### src/rtl/risc_ctrl_pkg.sv
// risc_ctrl_pkg: shared types and encodings for the RISC control FSM.
//   state_e      - controller state enum
//   OPC_*/OP_*   - opcode / op field values used by DECODE dispatch
//   CND_*        - branch condition codes
//   NSEL/VSEL/MCMD/PCSEL_* - datapath select encodings
//   ctrl_out_t   - bundle of every controller output
//   decode_out() - Moore output decode for one state
package risc_ctrl_pkg;

  typedef enum logic [4:0] {
    S_RESET, S_IF1, S_IF2, S_UPD_PC, S_DECODE,
    S_MOV_IMM, S_MOV_R1, S_MOV_R2, S_MOV_R3,
    S_GET_A, S_GET_B, S_EXEC, S_EXEC_CMP, S_WB,
    S_ADDR_A, S_ADDR_C, S_ADDR_LD, S_MEM_RD, S_LDR_WB,
    S_STR_B, S_STR_C, S_MEM_WR,
    S_B_TAKE, S_BX, S_BL_LINK, S_BLX_LINK,
    S_HALT, S_FAULT
  } state_e;

  localparam logic [2:0] OPC_BR   = 3'b001;
  localparam logic [2:0] OPC_BX   = 3'b010;
  localparam logic [2:0] OPC_LDR  = 3'b011;
  localparam logic [2:0] OPC_STR  = 3'b100;
  localparam logic [2:0] OPC_ALU  = 3'b101;
  localparam logic [2:0] OPC_MOV  = 3'b110;
  localparam logic [2:0] OPC_HALT = 3'b111;

  localparam logic [1:0] OP_LDST    = 2'b00;
  localparam logic [1:0] OP_CMP     = 2'b01;
  localparam logic [1:0] OP_MOV_IMM = 2'b10;
  localparam logic [1:0] OP_MVN     = 2'b11;
  localparam logic [1:0] OP_BX      = 2'b00;
  localparam logic [1:0] OP_BLX     = 2'b10;
  localparam logic [1:0] OP_BL      = 2'b11;

  localparam logic [2:0] CND_AL = 3'b000;
  localparam logic [2:0] CND_EQ = 3'b001;
  localparam logic [2:0] CND_NE = 3'b010;
  localparam logic [2:0] CND_LT = 3'b011;
  localparam logic [2:0] CND_LE = 3'b100;

  localparam logic [2:0] NSEL_RN = 3'b100;
  localparam logic [2:0] NSEL_RD = 3'b010;
  localparam logic [2:0] NSEL_RM = 3'b001;

  localparam logic [1:0] VSEL_C     = 2'b00;
  localparam logic [1:0] VSEL_PC    = 2'b01;
  localparam logic [1:0] VSEL_IMM   = 2'b10;
  localparam logic [1:0] VSEL_MDATA = 2'b11;

  localparam logic [1:0] MCMD_NONE  = 2'b00;
  localparam logic [1:0] MCMD_READ  = 2'b11;
  localparam logic [1:0] MCMD_WRITE = 2'b01;

  localparam logic [1:0] PCSEL_INC = 2'b00;
  localparam logic [1:0] PCSEL_REL = 2'b01;
  localparam logic [1:0] PCSEL_REG = 2'b10;

  typedef struct packed {
    logic       loada, loadb, loadc, loads, load_ir, load_pc, load_bpc, load_addr;
    logic       asel, bsel, addr_sel, reset_pc, write;
    logic [2:0] nsel;
    logic [1:0] vsel, mem_cmd, pc_sel;
    logic       w, fault, halted;
  } ctrl_out_t;

  function automatic ctrl_out_t decode_out(state_e s);
    ctrl_out_t o;
    o = '0;
    case (s)
      S_RESET:    begin o.reset_pc = 1'b1; o.load_pc = 1'b1; end
      S_IF1:      begin o.addr_sel = 1'b1; o.mem_cmd = MCMD_READ; end
      S_IF2:      begin o.addr_sel = 1'b1; o.mem_cmd = MCMD_READ; o.load_ir = 1'b1; end
      S_UPD_PC:   begin o.load_pc = 1'b1; o.pc_sel = PCSEL_INC; end
      S_DECODE:   o.nsel = NSEL_RN;
      S_MOV_IMM:  begin o.nsel = NSEL_RN; o.vsel = VSEL_IMM; o.write = 1'b1; end
      S_MOV_R1:   begin o.nsel = NSEL_RM; o.loadb = 1'b1; end
      S_MOV_R2:   begin o.asel = 1'b1; o.loadc = 1'b1; end
      S_MOV_R3:   begin o.nsel = NSEL_RD; o.vsel = VSEL_C; o.write = 1'b1; end
      S_GET_A:    begin o.nsel = NSEL_RN; o.loada = 1'b1; end
      S_GET_B:    begin o.nsel = NSEL_RM; o.loadb = 1'b1; end
      S_EXEC:     o.loadc = 1'b1;
      S_EXEC_CMP: o.loads = 1'b1;
      S_WB:       begin o.nsel = NSEL_RD; o.vsel = VSEL_C; o.write = 1'b1; end
      S_ADDR_A:   begin o.nsel = NSEL_RN; o.loada = 1'b1; end
      S_ADDR_C:   begin o.bsel = 1'b1; o.loadc = 1'b1; end
      S_ADDR_LD:  o.load_addr = 1'b1;
      S_MEM_RD:   o.mem_cmd = MCMD_READ;
      S_LDR_WB:   begin o.nsel = NSEL_RD; o.vsel = VSEL_MDATA; o.write = 1'b1; end
      S_STR_B:    begin o.nsel = NSEL_RD; o.loadb = 1'b1; end
      S_STR_C:    begin o.asel = 1'b1; o.loadc = 1'b1; end
      S_MEM_WR:   o.mem_cmd = MCMD_WRITE;
      S_B_TAKE:   begin o.load_pc = 1'b1; o.load_bpc = 1'b1; o.pc_sel = PCSEL_REL; end
      S_BX:       begin o.nsel = NSEL_RD; o.load_pc = 1'b1; o.load_bpc = 1'b1; o.pc_sel = PCSEL_REG; end
      S_BL_LINK,
      S_BLX_LINK: begin o.nsel = NSEL_RN; o.vsel = VSEL_PC; o.write = 1'b1; end
      S_HALT:     begin o.w = 1'b1; o.halted = 1'b1; end
      S_FAULT:    begin o.w = 1'b1; o.fault = 1'b1; end
      default:    ;
    endcase
    return o;
  endfunction

endpackage

### src/rtl/risc_ctrl_fsm_if.sv
// risc_ctrl_fsm_if: controller <-> datapath/memory bundle.
//   inputs to controller : opcode/op/cond (IR fields), flag_n/v/z, mem_rdy
//   outputs of controller: datapath strobes/selects, mem_cmd, w/fault/halted
//   master = controller side, slave = datapath side
interface risc_ctrl_fsm_if;
  logic [2:0] opcode;
  logic [1:0] op;
  logic [2:0] cond;
  logic       flag_n, flag_v, flag_z, mem_rdy;
  logic       loada, loadb, loadc, loads, load_ir, load_pc, load_bpc, load_addr;
  logic       asel, bsel, addr_sel, reset_pc, write;
  logic [2:0] nsel;
  logic [1:0] vsel, mem_cmd, pc_sel;
  logic       w, fault, halted;

  modport master (
    input  opcode, op, cond, flag_n, flag_v, flag_z, mem_rdy,
    output loada, loadb, loadc, loads, load_ir, load_pc, load_bpc, load_addr,
           asel, bsel, addr_sel, reset_pc, write, nsel, vsel, mem_cmd, pc_sel,
           w, fault, halted
  );

  modport slave (
    output opcode, op, cond, flag_n, flag_v, flag_z, mem_rdy,
    input  loada, loadb, loadc, loads, load_ir, load_pc, load_bpc, load_addr,
           asel, bsel, addr_sel, reset_pc, write, nsel, vsel, mem_cmd, pc_sel,
           w, fault, halted
  );
endinterface

### src/rtl/mem_wait_timer.sv
// mem_wait_timer: counts stalled cycles inside a memory wait state.
//   clk, reset  - clock, async active-high reset
//   clr_i       - hold count at 0 (asserted outside wait states)
//   stall_i     - this cycle is a stalled wait cycle
//   expire_o    - this stalled cycle is the MAX_WAIT-th one; leave for FAULT
// MAX_WAIT = 0 disables expiry.
module mem_wait_timer #(
  parameter int MAX_WAIT = 8
) (
  input  logic clk,
  input  logic reset,
  input  logic clr_i,
  input  logic stall_i,
  output logic expire_o
);
  localparam int W    = (MAX_WAIT > 0) ? $clog2(MAX_WAIT + 1) : 1;
  localparam int LAST = (MAX_WAIT > 0) ? MAX_WAIT - 1 : 0;

  logic [W-1:0] cnt_q, cnt_d;

  // Count saturates at MAX_WAIT so it never wraps back into range.
  always_comb begin
    cnt_d = cnt_q;
    if (clr_i)
      cnt_d = '0;
    else if (stall_i && cnt_q != W'(MAX_WAIT))
      cnt_d = cnt_q + 1'b1;
  end

  always_ff @(posedge clk or posedge reset)
    if (reset) cnt_q <= '0;
    else       cnt_q <= cnt_d;

  // The count holds the number of earlier stalled cycles, so the
  // MAX_WAIT-th stall is the one seen with count MAX_WAIT-1.
  assign expire_o = (MAX_WAIT > 0) && stall_i && (cnt_q == W'(LAST));
endmodule

### src/rtl/risc_ctrl_fsm.sv
// risc_ctrl_fsm: multi-cycle Moore controller for the RISC datapath.
//   clk    - rising-edge clock
//   reset  - async active-high, forces RESET
//   bus    - risc_ctrl_fsm_if.master: IR fields, flags, mem_rdy in;
//            datapath strobes/selects, mem_cmd, w/fault/halted out
// Outputs are registered alongside the state: out_q always equals the
// decode of state_q, so they depend on the registered state only.
module risc_ctrl_fsm #(
  parameter int MAX_WAIT        = 8,
  parameter int HALT_ON_ILLEGAL = 1,
  parameter int COND_BR_EN      = 1
) (
  input  logic            clk,
  input  logic            reset,
  risc_ctrl_fsm_if.master bus
);
  import risc_ctrl_pkg::*;

  localparam state_e S_ILL = (HALT_ON_ILLEGAL != 0) ? S_HALT : S_IF1;

  state_e    state_q, state_d;
  ctrl_out_t out_q;
  logic      in_wait, stalled, expire, cond_ok, cond_bad;

  assign in_wait = (state_q == S_IF2) || (state_q == S_MEM_RD) || (state_q == S_MEM_WR);
  assign stalled = in_wait && !bus.mem_rdy;

  // Cleared whenever we are outside a wait state, so every entry starts at 0.
  mem_wait_timer #(.MAX_WAIT(MAX_WAIT)) u_timer (
    .clk      (clk),
    .reset    (reset),
    .clr_i    (!in_wait),
    .stall_i  (stalled),
    .expire_o (expire)
  );

  always_comb begin
    cond_ok  = 1'b0;
    cond_bad = 1'b0;
    case (bus.cond)
      CND_AL:  cond_ok = 1'b1;
      CND_EQ:  cond_ok = bus.flag_z;
      CND_NE:  cond_ok = !bus.flag_z;
      CND_LT:  cond_ok = bus.flag_n ^ bus.flag_v;
      CND_LE:  cond_ok = (bus.flag_n ^ bus.flag_v) | bus.flag_z;
      default: cond_bad = 1'b1;
    endcase
  end

  always_comb begin
    state_d = state_q;
    case (state_q)
      S_RESET:    state_d = S_IF1;
      S_IF1:      state_d = S_IF2;
      S_IF2:      state_d = bus.mem_rdy ? S_UPD_PC : (expire ? S_FAULT : S_IF2);
      S_UPD_PC:   state_d = S_DECODE;
      S_DECODE: begin
        case (bus.opcode)
          OPC_MOV:  state_d = (bus.op == OP_MOV_IMM) ? S_MOV_IMM : S_MOV_R1;
          OPC_ALU:  state_d = (bus.op == OP_MVN) ? S_GET_B : S_GET_A;
          OPC_LDR,
          OPC_STR:  state_d = (bus.op == OP_LDST) ? S_ADDR_A : S_ILL;
          OPC_BR: begin
            if (COND_BR_EN == 0) state_d = S_B_TAKE;
            else if (cond_bad)   state_d = S_ILL;
            else                 state_d = cond_ok ? S_B_TAKE : S_IF1;
          end
          OPC_BX: begin
            case (bus.op)
              OP_BL:   state_d = S_BL_LINK;
              OP_BX:   state_d = S_BX;
              OP_BLX:  state_d = S_BLX_LINK;
              default: state_d = S_ILL;
            endcase
          end
          OPC_HALT: state_d = S_HALT;
          default:  state_d = S_ILL;
        endcase
      end
      S_MOV_IMM:  state_d = S_IF1;
      S_MOV_R1:   state_d = S_MOV_R2;
      S_MOV_R2:   state_d = S_MOV_R3;
      S_MOV_R3:   state_d = S_IF1;
      S_GET_A:    state_d = S_GET_B;
      // CMP gets its own EXEC flavour so loads stays a pure state decode.
      S_GET_B:    state_d = (bus.op == OP_CMP) ? S_EXEC_CMP : S_EXEC;
      S_EXEC:     state_d = S_WB;
      S_EXEC_CMP: state_d = S_IF1;
      S_WB:       state_d = S_IF1;
      S_ADDR_A:   state_d = S_ADDR_C;
      S_ADDR_C:   state_d = S_ADDR_LD;
      S_ADDR_LD:  state_d = (bus.opcode == OPC_STR) ? S_STR_B : S_MEM_RD;
      S_MEM_RD:   state_d = bus.mem_rdy ? S_LDR_WB : (expire ? S_FAULT : S_MEM_RD);
      S_LDR_WB:   state_d = S_IF1;
      S_STR_B:    state_d = S_STR_C;
      S_STR_C:    state_d = S_MEM_WR;
      S_MEM_WR:   state_d = bus.mem_rdy ? S_IF1 : (expire ? S_FAULT : S_MEM_WR);
      S_B_TAKE:   state_d = S_IF1;
      S_BX:       state_d = S_IF1;
      S_BL_LINK:  state_d = S_B_TAKE;
      S_BLX_LINK: state_d = S_BX;
      S_HALT:     state_d = S_HALT;
      S_FAULT:    state_d = S_FAULT;
      default:    state_d = S_RESET;
    endcase
  end

  always_ff @(posedge clk or posedge reset)
    if (reset) begin
      state_q <= S_RESET;
      out_q   <= decode_out(S_RESET);
    end else begin
      state_q <= state_d;
      out_q   <= decode_out(state_d);
    end

  assign bus.loada     = out_q.loada;
  assign bus.loadb     = out_q.loadb;
  assign bus.loadc     = out_q.loadc;
  assign bus.loads     = out_q.loads;
  assign bus.load_ir   = out_q.load_ir;
  assign bus.load_pc   = out_q.load_pc;
  assign bus.load_bpc  = out_q.load_bpc;
  assign bus.load_addr = out_q.load_addr;
  assign bus.asel      = out_q.asel;
  assign bus.bsel      = out_q.bsel;
  assign bus.addr_sel  = out_q.addr_sel;
  assign bus.reset_pc  = out_q.reset_pc;
  assign bus.write     = out_q.write;
  assign bus.nsel      = out_q.nsel;
  assign bus.vsel      = out_q.vsel;
  assign bus.mem_cmd   = out_q.mem_cmd;
  assign bus.pc_sel    = out_q.pc_sel;
  assign bus.w         = out_q.w;
  assign bus.fault     = out_q.fault;
  assign bus.halted    = out_q.halted;
endmodule

### src/flat_wrapper.sv
// flat-port wrapper written by rule: the top's interface ports become plain ports
module risc_ctrl_fsm_flat import risc_ctrl_pkg::*;
#(
  parameter int MAX_WAIT        = 8,
  parameter int HALT_ON_ILLEGAL = 1,
  parameter int COND_BR_EN      = 1
)
  (clk, reset, bus_opcode, bus_op, bus_cond, bus_flag_n, bus_flag_v, bus_flag_z, bus_mem_rdy, bus_loada, bus_loadb, bus_loadc, bus_loads, bus_load_ir, bus_load_pc, bus_load_bpc, bus_load_addr, bus_asel, bus_bsel, bus_addr_sel, bus_reset_pc, bus_write, bus_nsel, bus_vsel, bus_mem_cmd, bus_pc_sel, bus_w, bus_fault, bus_halted);
  risc_ctrl_fsm_if bus_i ();
  input  logic clk;
  input  logic reset;
  input wire logic [$bits(bus_i.opcode)-1:0] bus_opcode;
  input wire logic [$bits(bus_i.op)-1:0] bus_op;
  input wire logic [$bits(bus_i.cond)-1:0] bus_cond;
  input wire logic [$bits(bus_i.flag_n)-1:0] bus_flag_n;
  input wire logic [$bits(bus_i.flag_v)-1:0] bus_flag_v;
  input wire logic [$bits(bus_i.flag_z)-1:0] bus_flag_z;
  input wire logic [$bits(bus_i.mem_rdy)-1:0] bus_mem_rdy;
  output wire logic [$bits(bus_i.loada)-1:0] bus_loada;
  output wire logic [$bits(bus_i.loadb)-1:0] bus_loadb;
  output wire logic [$bits(bus_i.loadc)-1:0] bus_loadc;
  output wire logic [$bits(bus_i.loads)-1:0] bus_loads;
  output wire logic [$bits(bus_i.load_ir)-1:0] bus_load_ir;
  output wire logic [$bits(bus_i.load_pc)-1:0] bus_load_pc;
  output wire logic [$bits(bus_i.load_bpc)-1:0] bus_load_bpc;
  output wire logic [$bits(bus_i.load_addr)-1:0] bus_load_addr;
  output wire logic [$bits(bus_i.asel)-1:0] bus_asel;
  output wire logic [$bits(bus_i.bsel)-1:0] bus_bsel;
  output wire logic [$bits(bus_i.addr_sel)-1:0] bus_addr_sel;
  output wire logic [$bits(bus_i.reset_pc)-1:0] bus_reset_pc;
  output wire logic [$bits(bus_i.write)-1:0] bus_write;
  output wire logic [$bits(bus_i.nsel)-1:0] bus_nsel;
  output wire logic [$bits(bus_i.vsel)-1:0] bus_vsel;
  output wire logic [$bits(bus_i.mem_cmd)-1:0] bus_mem_cmd;
  output wire logic [$bits(bus_i.pc_sel)-1:0] bus_pc_sel;
  output wire logic [$bits(bus_i.w)-1:0] bus_w;
  output wire logic [$bits(bus_i.fault)-1:0] bus_fault;
  output wire logic [$bits(bus_i.halted)-1:0] bus_halted;
  assign bus_i.opcode = bus_opcode;
  assign bus_i.op = bus_op;
  assign bus_i.cond = bus_cond;
  assign bus_i.flag_n = bus_flag_n;
  assign bus_i.flag_v = bus_flag_v;
  assign bus_i.flag_z = bus_flag_z;
  assign bus_i.mem_rdy = bus_mem_rdy;
  assign bus_loada = bus_i.loada;
  assign bus_loadb = bus_i.loadb;
  assign bus_loadc = bus_i.loadc;
  assign bus_loads = bus_i.loads;
  assign bus_load_ir = bus_i.load_ir;
  assign bus_load_pc = bus_i.load_pc;
  assign bus_load_bpc = bus_i.load_bpc;
  assign bus_load_addr = bus_i.load_addr;
  assign bus_asel = bus_i.asel;
  assign bus_bsel = bus_i.bsel;
  assign bus_addr_sel = bus_i.addr_sel;
  assign bus_reset_pc = bus_i.reset_pc;
  assign bus_write = bus_i.write;
  assign bus_nsel = bus_i.nsel;
  assign bus_vsel = bus_i.vsel;
  assign bus_mem_cmd = bus_i.mem_cmd;
  assign bus_pc_sel = bus_i.pc_sel;
  assign bus_w = bus_i.w;
  assign bus_fault = bus_i.fault;
  assign bus_halted = bus_i.halted;
  risc_ctrl_fsm #(.MAX_WAIT(MAX_WAIT), .HALT_ON_ILLEGAL(HALT_ON_ILLEGAL), .COND_BR_EN(COND_BR_EN)) u_core (.clk(clk), .reset(reset), .bus(bus_i));
endmodule
### config.mk
export PLATFORM = asap7
export DESIGN_NAME = risc_ctrl_fsm_flat
export DESIGN_NICKNAME = d
export VERILOG_FILES = /design/src/rtl/risc_ctrl_pkg.sv /design/src/rtl/risc_ctrl_fsm_if.sv /design/src/rtl/mem_wait_timer.sv /design/src/rtl/risc_ctrl_fsm.sv /design/src/flat_wrapper.sv
export SDC_FILE = /design/constraint.sdc
export NUM_CORES = 1
export LEC_CHECK = 0
export BUFFER_PORTS_ARGS = -buffer_cell BUFx4_ASAP7_75t_R
export CELL_PAD_IN_SITES_DETAIL_PLACEMENT = 0
export CELL_PAD_IN_SITES_GLOBAL_PLACEMENT = 1
export CORE_MARGIN = 2.5
export CORE_UTILIZATION = 41
export CORNER = TC
export CTS_BUF_LIST = BUFx16f_ASAP7_75t_R
export CTS_CLUSTER_SIZE = 16
export DETAILED_ROUTE_END_ITERATION = 7
export PLACE_DENSITY = 0.77
export SETUP_SLACK_MARGIN = 20.0
export SKIP_CTS_REPAIR_TIMING = 1
export SLEW_MARGIN = 0
export SYNTH_ARGS = -nofsm -noshare
export SYNTH_HDL_FRONTEND = slang
export SYNTH_SLANG_ARGS = --single-unit
### constraint.sdc
# times in ps, capacitances in fF
create_clock -name clk -period 330 [get_ports clk]
set_clock_uncertainty 15 [all_clocks]
set_input_delay 16.5 -clock clk [delete_from_list [all_inputs] [get_ports clk]]
set_output_delay 16.5 -clock clk [all_outputs]
set_load 1 [all_outputs]
==> results of run 1 <==
==> per-stage QoR <==
step	TNS, ps	hold WS [ps]	utilization [%]
6_report	-447.3	0.1001	61.34
5_1_grt	-634.6	3.280	61.34
4_1_cts	-605.3	1.120	58.47
3_5_place_dp	-549.8	44.34	56.25
3_3_place_gp	-506.8	43.72	56.25
2_1_floorplan	-271.3	13.22	-
==> placed cells by master (no fill, tap or decap), types with 2 or more instances in the layout <==
cell type,synthesis,final
AND4x1,6,6
OR3x1,14,14
OA21x2,9,9
BUFx16f,0,5
OR4x2,2,2
OA211x2,11,11
AND2x4,2,2
BUFx6f,6,10
AND3x1,17,15
NOR3x1,3,3
DFFASRHQNx1,34,34
NAND2x2,1,3
AO21x1,10,10
NOR2x1,12,11
INVx1,44,42
AND4x2,2,2
OAI21x1,7,7
AOI21x1,3,3
NAND3x2,1,2
INVx2,3,6
AND5x2,1,2
TIEHIx1,1,34
BUFx4,0,38
AO22x1,2,2
OR2x6,1,2
BUFx3,3,66
AND2x2,16,16
OR2x2,5,4
OR4x1,15,15
NAND2x1,14,12
==> registers in the layout, indices dropped and copies added (netlist names), 2 cells and up <==
name                  flops
u_core.bus.mem_cmd        2
u_core.bus.nsel           3
u_core.bus.pc_sel         2
u_core.bus.vsel           2
u_core.state_q            5
u_core.u_timer.cnt_q      4
==> cell type report <==
type / instances / area, um^2 / area share, %
clock buffer: 5 / 1.604 / 3.215
clock inverter: 3 / 0.2041 / 0.4092
inverter: 48 / 2.245 / 4.502
multi-input combinational: 167 / 18.23 / 36.54
sequential: 34 / 12.89 / 25.84
tap: 66 / 1.925 / 3.859
tie: 34 / 1.487 / 2.982
timing repair buffer: 116 / 11.30 / 22.65
==> routing by layer <==
metal	vias up	GRT usage, %
M6	0	0
M2	1522	10.12
M5	0	1.580
M7	-	0
M3	137	9.297
M1	1141	-
M4	23	1.392
==> logic make-up after synthesis <==
| group | count (synthesis) |
|---|---|
| AOI/OAI and AO/OA | 48 |
| xor gates and xnor gates | 2 |
| buffers and inverters | 65 |
| DFF | 34 |
| other | 1 |
| and+or+nand+nor | 117 |
==> power groups by stage <==
stage	Combinational, mW	Sequential [mW]	Clock, mW
finish	0.678	0.149	0.161
detailed placement	0.616	0.150	0
CTS	0.618	0.149	0.163
global placement	0.612	0.150	0
global route	0.708	0.150	0.167
floorplan	0.443	0.151	0
==> final timing paths <==
check	start	to	depth (start not counted)
worst max register to register	u_core.state_q[2]	u_core.bus.write	9
max in group asynchronous	reset	u_core.u_timer.cnt_q[1]	3
min in group clk	bus_op[1]	u_core.bus.loads	3
worst min-delay path	reset	u_core.bus.load_bpc	2
worst max-delay path	u_core.state_q[2]	u_core.bus.write	9
worst min register to register	u_core.u_timer.cnt_q[2]	u_core.u_timer.cnt_q[2]	3
==> impl_metrics.ini, run 1 <==
[status]
status = complete, but fails checks
violations = negative setup slack

[placed_design]
portBuffers = 38
place.gp.congestion = 0.5436
place_area_um2 = 45.74
dp_hpwl_um = 625.9
dp_slack_ps = -37.89
place_inst = 446

[synthesis]
synth_cell_types = 43
ys_top_cells_by_count = INVx1, DFFASRHQNx1, AND3x1
yosysMostFrequentCell = INVx1
yosysTopAreaCell = DFFASRHQNx1
synth_top_area_share_pct = 37.21
synthesis.area_um2 = 34.64
ys_ff_latch = 34
async_reset_ff_share_pct = 100.0
synth-xor-area-share_pct = 0.9680
syn_inst = 267
synthSimpleGateAreaFrac_pct = 33.84
synth_seq_area_share_pct = 37.21
avgSynthCellArea_um2 = 0.1297
synth_comb_area_leader = simple AND/OR/NAND/NOR gates
synth_compound_area_share_pct = 15.78
synthTopCellsByArea = DFFASRHQNx1, INVx1, OR4x1
synthAdderAreaFrac_pct = 0
synth-warning-count = 1
yosys_most_used_dff = DFFASRHQNx1

[detailed_routing]
routed_wl_um = 776
drc_errors = 0
dr.max_layer_used = M5
m2_length_um = 298
wl_m3_um = 383
drtIter0Drc = 38
routedWlPerCell_um = 1.641
first_pass_iters = 2
antenna_left = 0
dr_wl_m4_um = 62
num_vias = 2823
vias_per_cell = 5.968

[power]
total_power_uw = 987.5
power.switching_uw = 379.0
powerDensity_nw_per_um2 = 19800
power_frac_comb_pct = 68.7
switching_share_pct = 38.38
p_clk_share_pct = 16.3
ir_drop_uv = 5028
p_leak_nw = 45.66
seqPwrFrac_pct = 15.1
p_int_uw = 608.4

[global_routing]
grt_pass1_vias = 2563
grt_max_degree = 22
grt_overflow_total = 0
track_usage_pct = 4.616
grt_pass1_wl_um = 1234

[timing]
slew_violations = 0
hold_viol_final = 0
fmax_mhz = 2728
setup_viol = 20
tightestPinTransition_ps = 133.9
setup_ws_ps = -36.59
fin_crit_ps = 366.6
final.period_utilization_pct = 111.1
slew_headroom_pct = 58.15
grt_setup_unrepaired = yes

[finish]
diodes = 0
nFillCells = 471
num-nets-final = 420
synthToLayoutAreaGrowth_pct = 43.98
design_area_um2 = 49.88
drive_gt1_share_pct = 47.42
fin_cells = 473

[clock_network]
htreeDepth = 2
cts_max_path_buffers = 2
cts_sinks = 34
cts_buffers = 5
clock_latency_ps = 40
cts-root-buf = BUFx16f
clk_pin_slew_worst_paths_ps = 10
cts_tree = built

[critical_path]
path_class = flop to flop
crit_slowest_cell = DFFASRHQNx1
startpoint_type = flop
crit_arrival_ps = 384
path_buf_inv = 2
r2r_slack_ps = -37
cp_data_required_time_ps = 347
cp-end-kind = flop
path_cells = BUFx3, OR4x1, BUFx3, OA31x2, OA211x2, AND4x2, AND4x2, AO21x2, OR3x2
cp_max_fo = 5
critical_path.top_delay_family = simple AND/OR/NAND/NOR gates
critPathMaxStageDelay_ps = 72

[floorplan]
rows = 33
core-area_um2 = 81.31
initial_core_util_pct = 42.60
die_w_um = 14.19
boundaryPins = 39
die_y_um = 14.19
dieArea_um2 = 201.4

[run]
max_cap_viol_count = 0

[hold_path]
hp-class = input port to async pin
No activity file was read; power rests on OpenSTA's default activity.
==> inputs of run 2 (changes only) <==
CORE_ASPECT_RATIO = 0.7   (was default)
==> run 2 against run 1 <==
  * The flow still finishes with violations (negative setup slack)
  * Largest power group unchanged
  * Clock-buffer cell count stayed put
  * Cell area is 0.61% lower
  * Via count grew 3.3%
  * Maximum frequency hardly changed
  * Sequential power is essentially flat
  * Hold slack improved by 2.5 ps
  * Utilization grew 1.0 points
  * Final cell count decreased by 3.0%
  * Highest routed layer unchanged
  * Non-clock buffer count decreased by 2
==> impl_metrics.ini, run 2 (synthesized netlist as in run 1, its figures left out) <==
[placed_design]
place_area_um2 = 45.82
place.gp.congestion = 0.5879
dp_slack_ps = -40.53
portBuffers = 38
dp_hpwl_um = 647.9
place_inst = 437

[finish]
design_area_um2 = 49.57
layout_commonest_cell = BUFx3
top_register = u_core.state_q
multi_input_area_um2 = 18.14
nFillCells = 412
num-nets-final = 418
diodes = 0
regArea_um2 = 12.89
final_cell_mix = BUFx3, INVx1, BUFx4
largest_reg_flops = 5
fin_cells = 459
drive_gt1_share_pct = 46.67
synthToLayoutAreaGrowth_pct = 43.10

[detailed_routing]
routedWlPerCell_um = 1.786
dr_wl_m4_um = 83
num_vias = 2917
wl_m3_um = 370
dr.max_layer_used = M5
m2_length_um = 343
vias_per_cell = 6.355
routed_wl_um = 820
drtIter0Drc = 86
first_pass_iters = 4
drc_errors = 0
antenna_left = 0

[run]
max_cap_viol_count = 0

[status]
violations = negative setup slack
status = complete, but fails checks

[critical_path]
crit_arrival_ps = 373
cp_max_fo = 5
r2r_start = u_core.state_q[2]
startpoint_type = flop
cp-end-kind = flop
path_class = flop to flop
cp_data_required_time_ps = 337
startpoint = u_core.state_q[2]

[power]
p_clk_share_pct = 15.7
ir_drop_uv = 9820
p_leak_nw = 45.50
total_power_mw = 1.008
power_frac_comb_pct = 69.5
powerDensity_nw_per_um2 = 20330
seqPwrFrac_pct = 14.8
power.switching_uw = 385.9
switching_share_pct = 38.29
p_int_uw = 622.0

[global_routing]
grt_pass1_wl_um = 1240
grt_max_degree = 16
track_usage_pct = 4.601
grt_overflow_total = 0
grt_pass1_vias = 2495

[timing]
grt_setup_unrepaired = yes
tightestPinTransition_ps = 82.71
slew_violations = 0
final.period_utilization_pct = 111.0
setup_viol = 19
setup_ws_ps = -36.33
hold_viol_final = 0
slew_headroom_pct = 74.15
fin_crit_ps = 366.3
fmax_mhz = 2730
holdWs_ps = 2.611

[floorplan]
rows = 27
initial_core_util_pct = 43.56
die_y_um = 12.69
die_w_um = 15.99
dieArea_um2 = 202.9
boundaryPins = 39
core-area_um2 = 79.52

[clock_network]
cts-root-buf = BUFx16f
cts_tree = built
htreeDepth = 2
clk_pin_slew_worst_paths_ps = 12
clock_latency_ps = 40
cts_sinks = 34
cts_buffers = 5
cts_max_path_buffers = 2

[hold_path]
hp-class = input port to async pin
## run 2: metrics by stage
step	utilization, %	setup TNS (ps)
CTS	59.85	-616.0
global route	62.34	-562.6
floorplan	-	-271.3
global placement	57.63	-500.8
finish	62.34	-405.8
detailed placement	57.63	-556.1
## run 2: area by class of cell
class                           instances  share of cell area, %
Clock buffer                            5                  3.235
Inverter                               48                  4.529
Tap cell                               54                  3.176
Tie cell                               34                  3.000
Clock inverter                          3                 0.3235
Sequential cell                        34                  26.00
Timing Repair Buffer                  114                  23.15
Multi-Input combinational cell        167                  36.59
## run 2: critical path, stage by stage (launching register included)
cell,delay (ps)
DFFASRHQNx1,81
BUFx3,32
OR4x1,43
BUFx3,24
OA31x2,23
OA211x2,38
BUFx6f,22
NOR2x2,14
OA211x2,33
OR2x6,21
## run 2: per-layer routing
metal,vias to the layer above,global-route usage [%]
M3,184,7.928
M6,0,0
M4,30,1.611
M1,1136,-
M5,0,1.116
M7,-,0
M2,1567,11.71
## run 2: worst paths after layout
| check | cells past startpoint | slack, ps | to |
|---|---|---|---|
| setup / recovery | 9 | -36 | u_core.bus.loadb |
| hold / removal | 3 | 3 | u_core.bus.load_bpc |
| setup reg to reg | 9 | -36 | u_core.bus.loadb |
| hold reg to reg | 3 | 71 | u_core.u_timer.cnt_q[2] |
| max in group asynchronous | 4 | 212 | u_core.bus.reset_pc |
| min in group clk | 3 | 9 | u_core.bus.loads |
## run 2: power by group through the flow
stage               clock, mW  sequential, mW  combinational [mW]
floorplan                   0           0.151               0.443
global placement            0           0.149               0.637
detailed placement          0           0.150               0.638
CTS                     0.160           0.148               0.640
global route            0.164           0.150               0.725
finish                  0.159           0.149               0.700
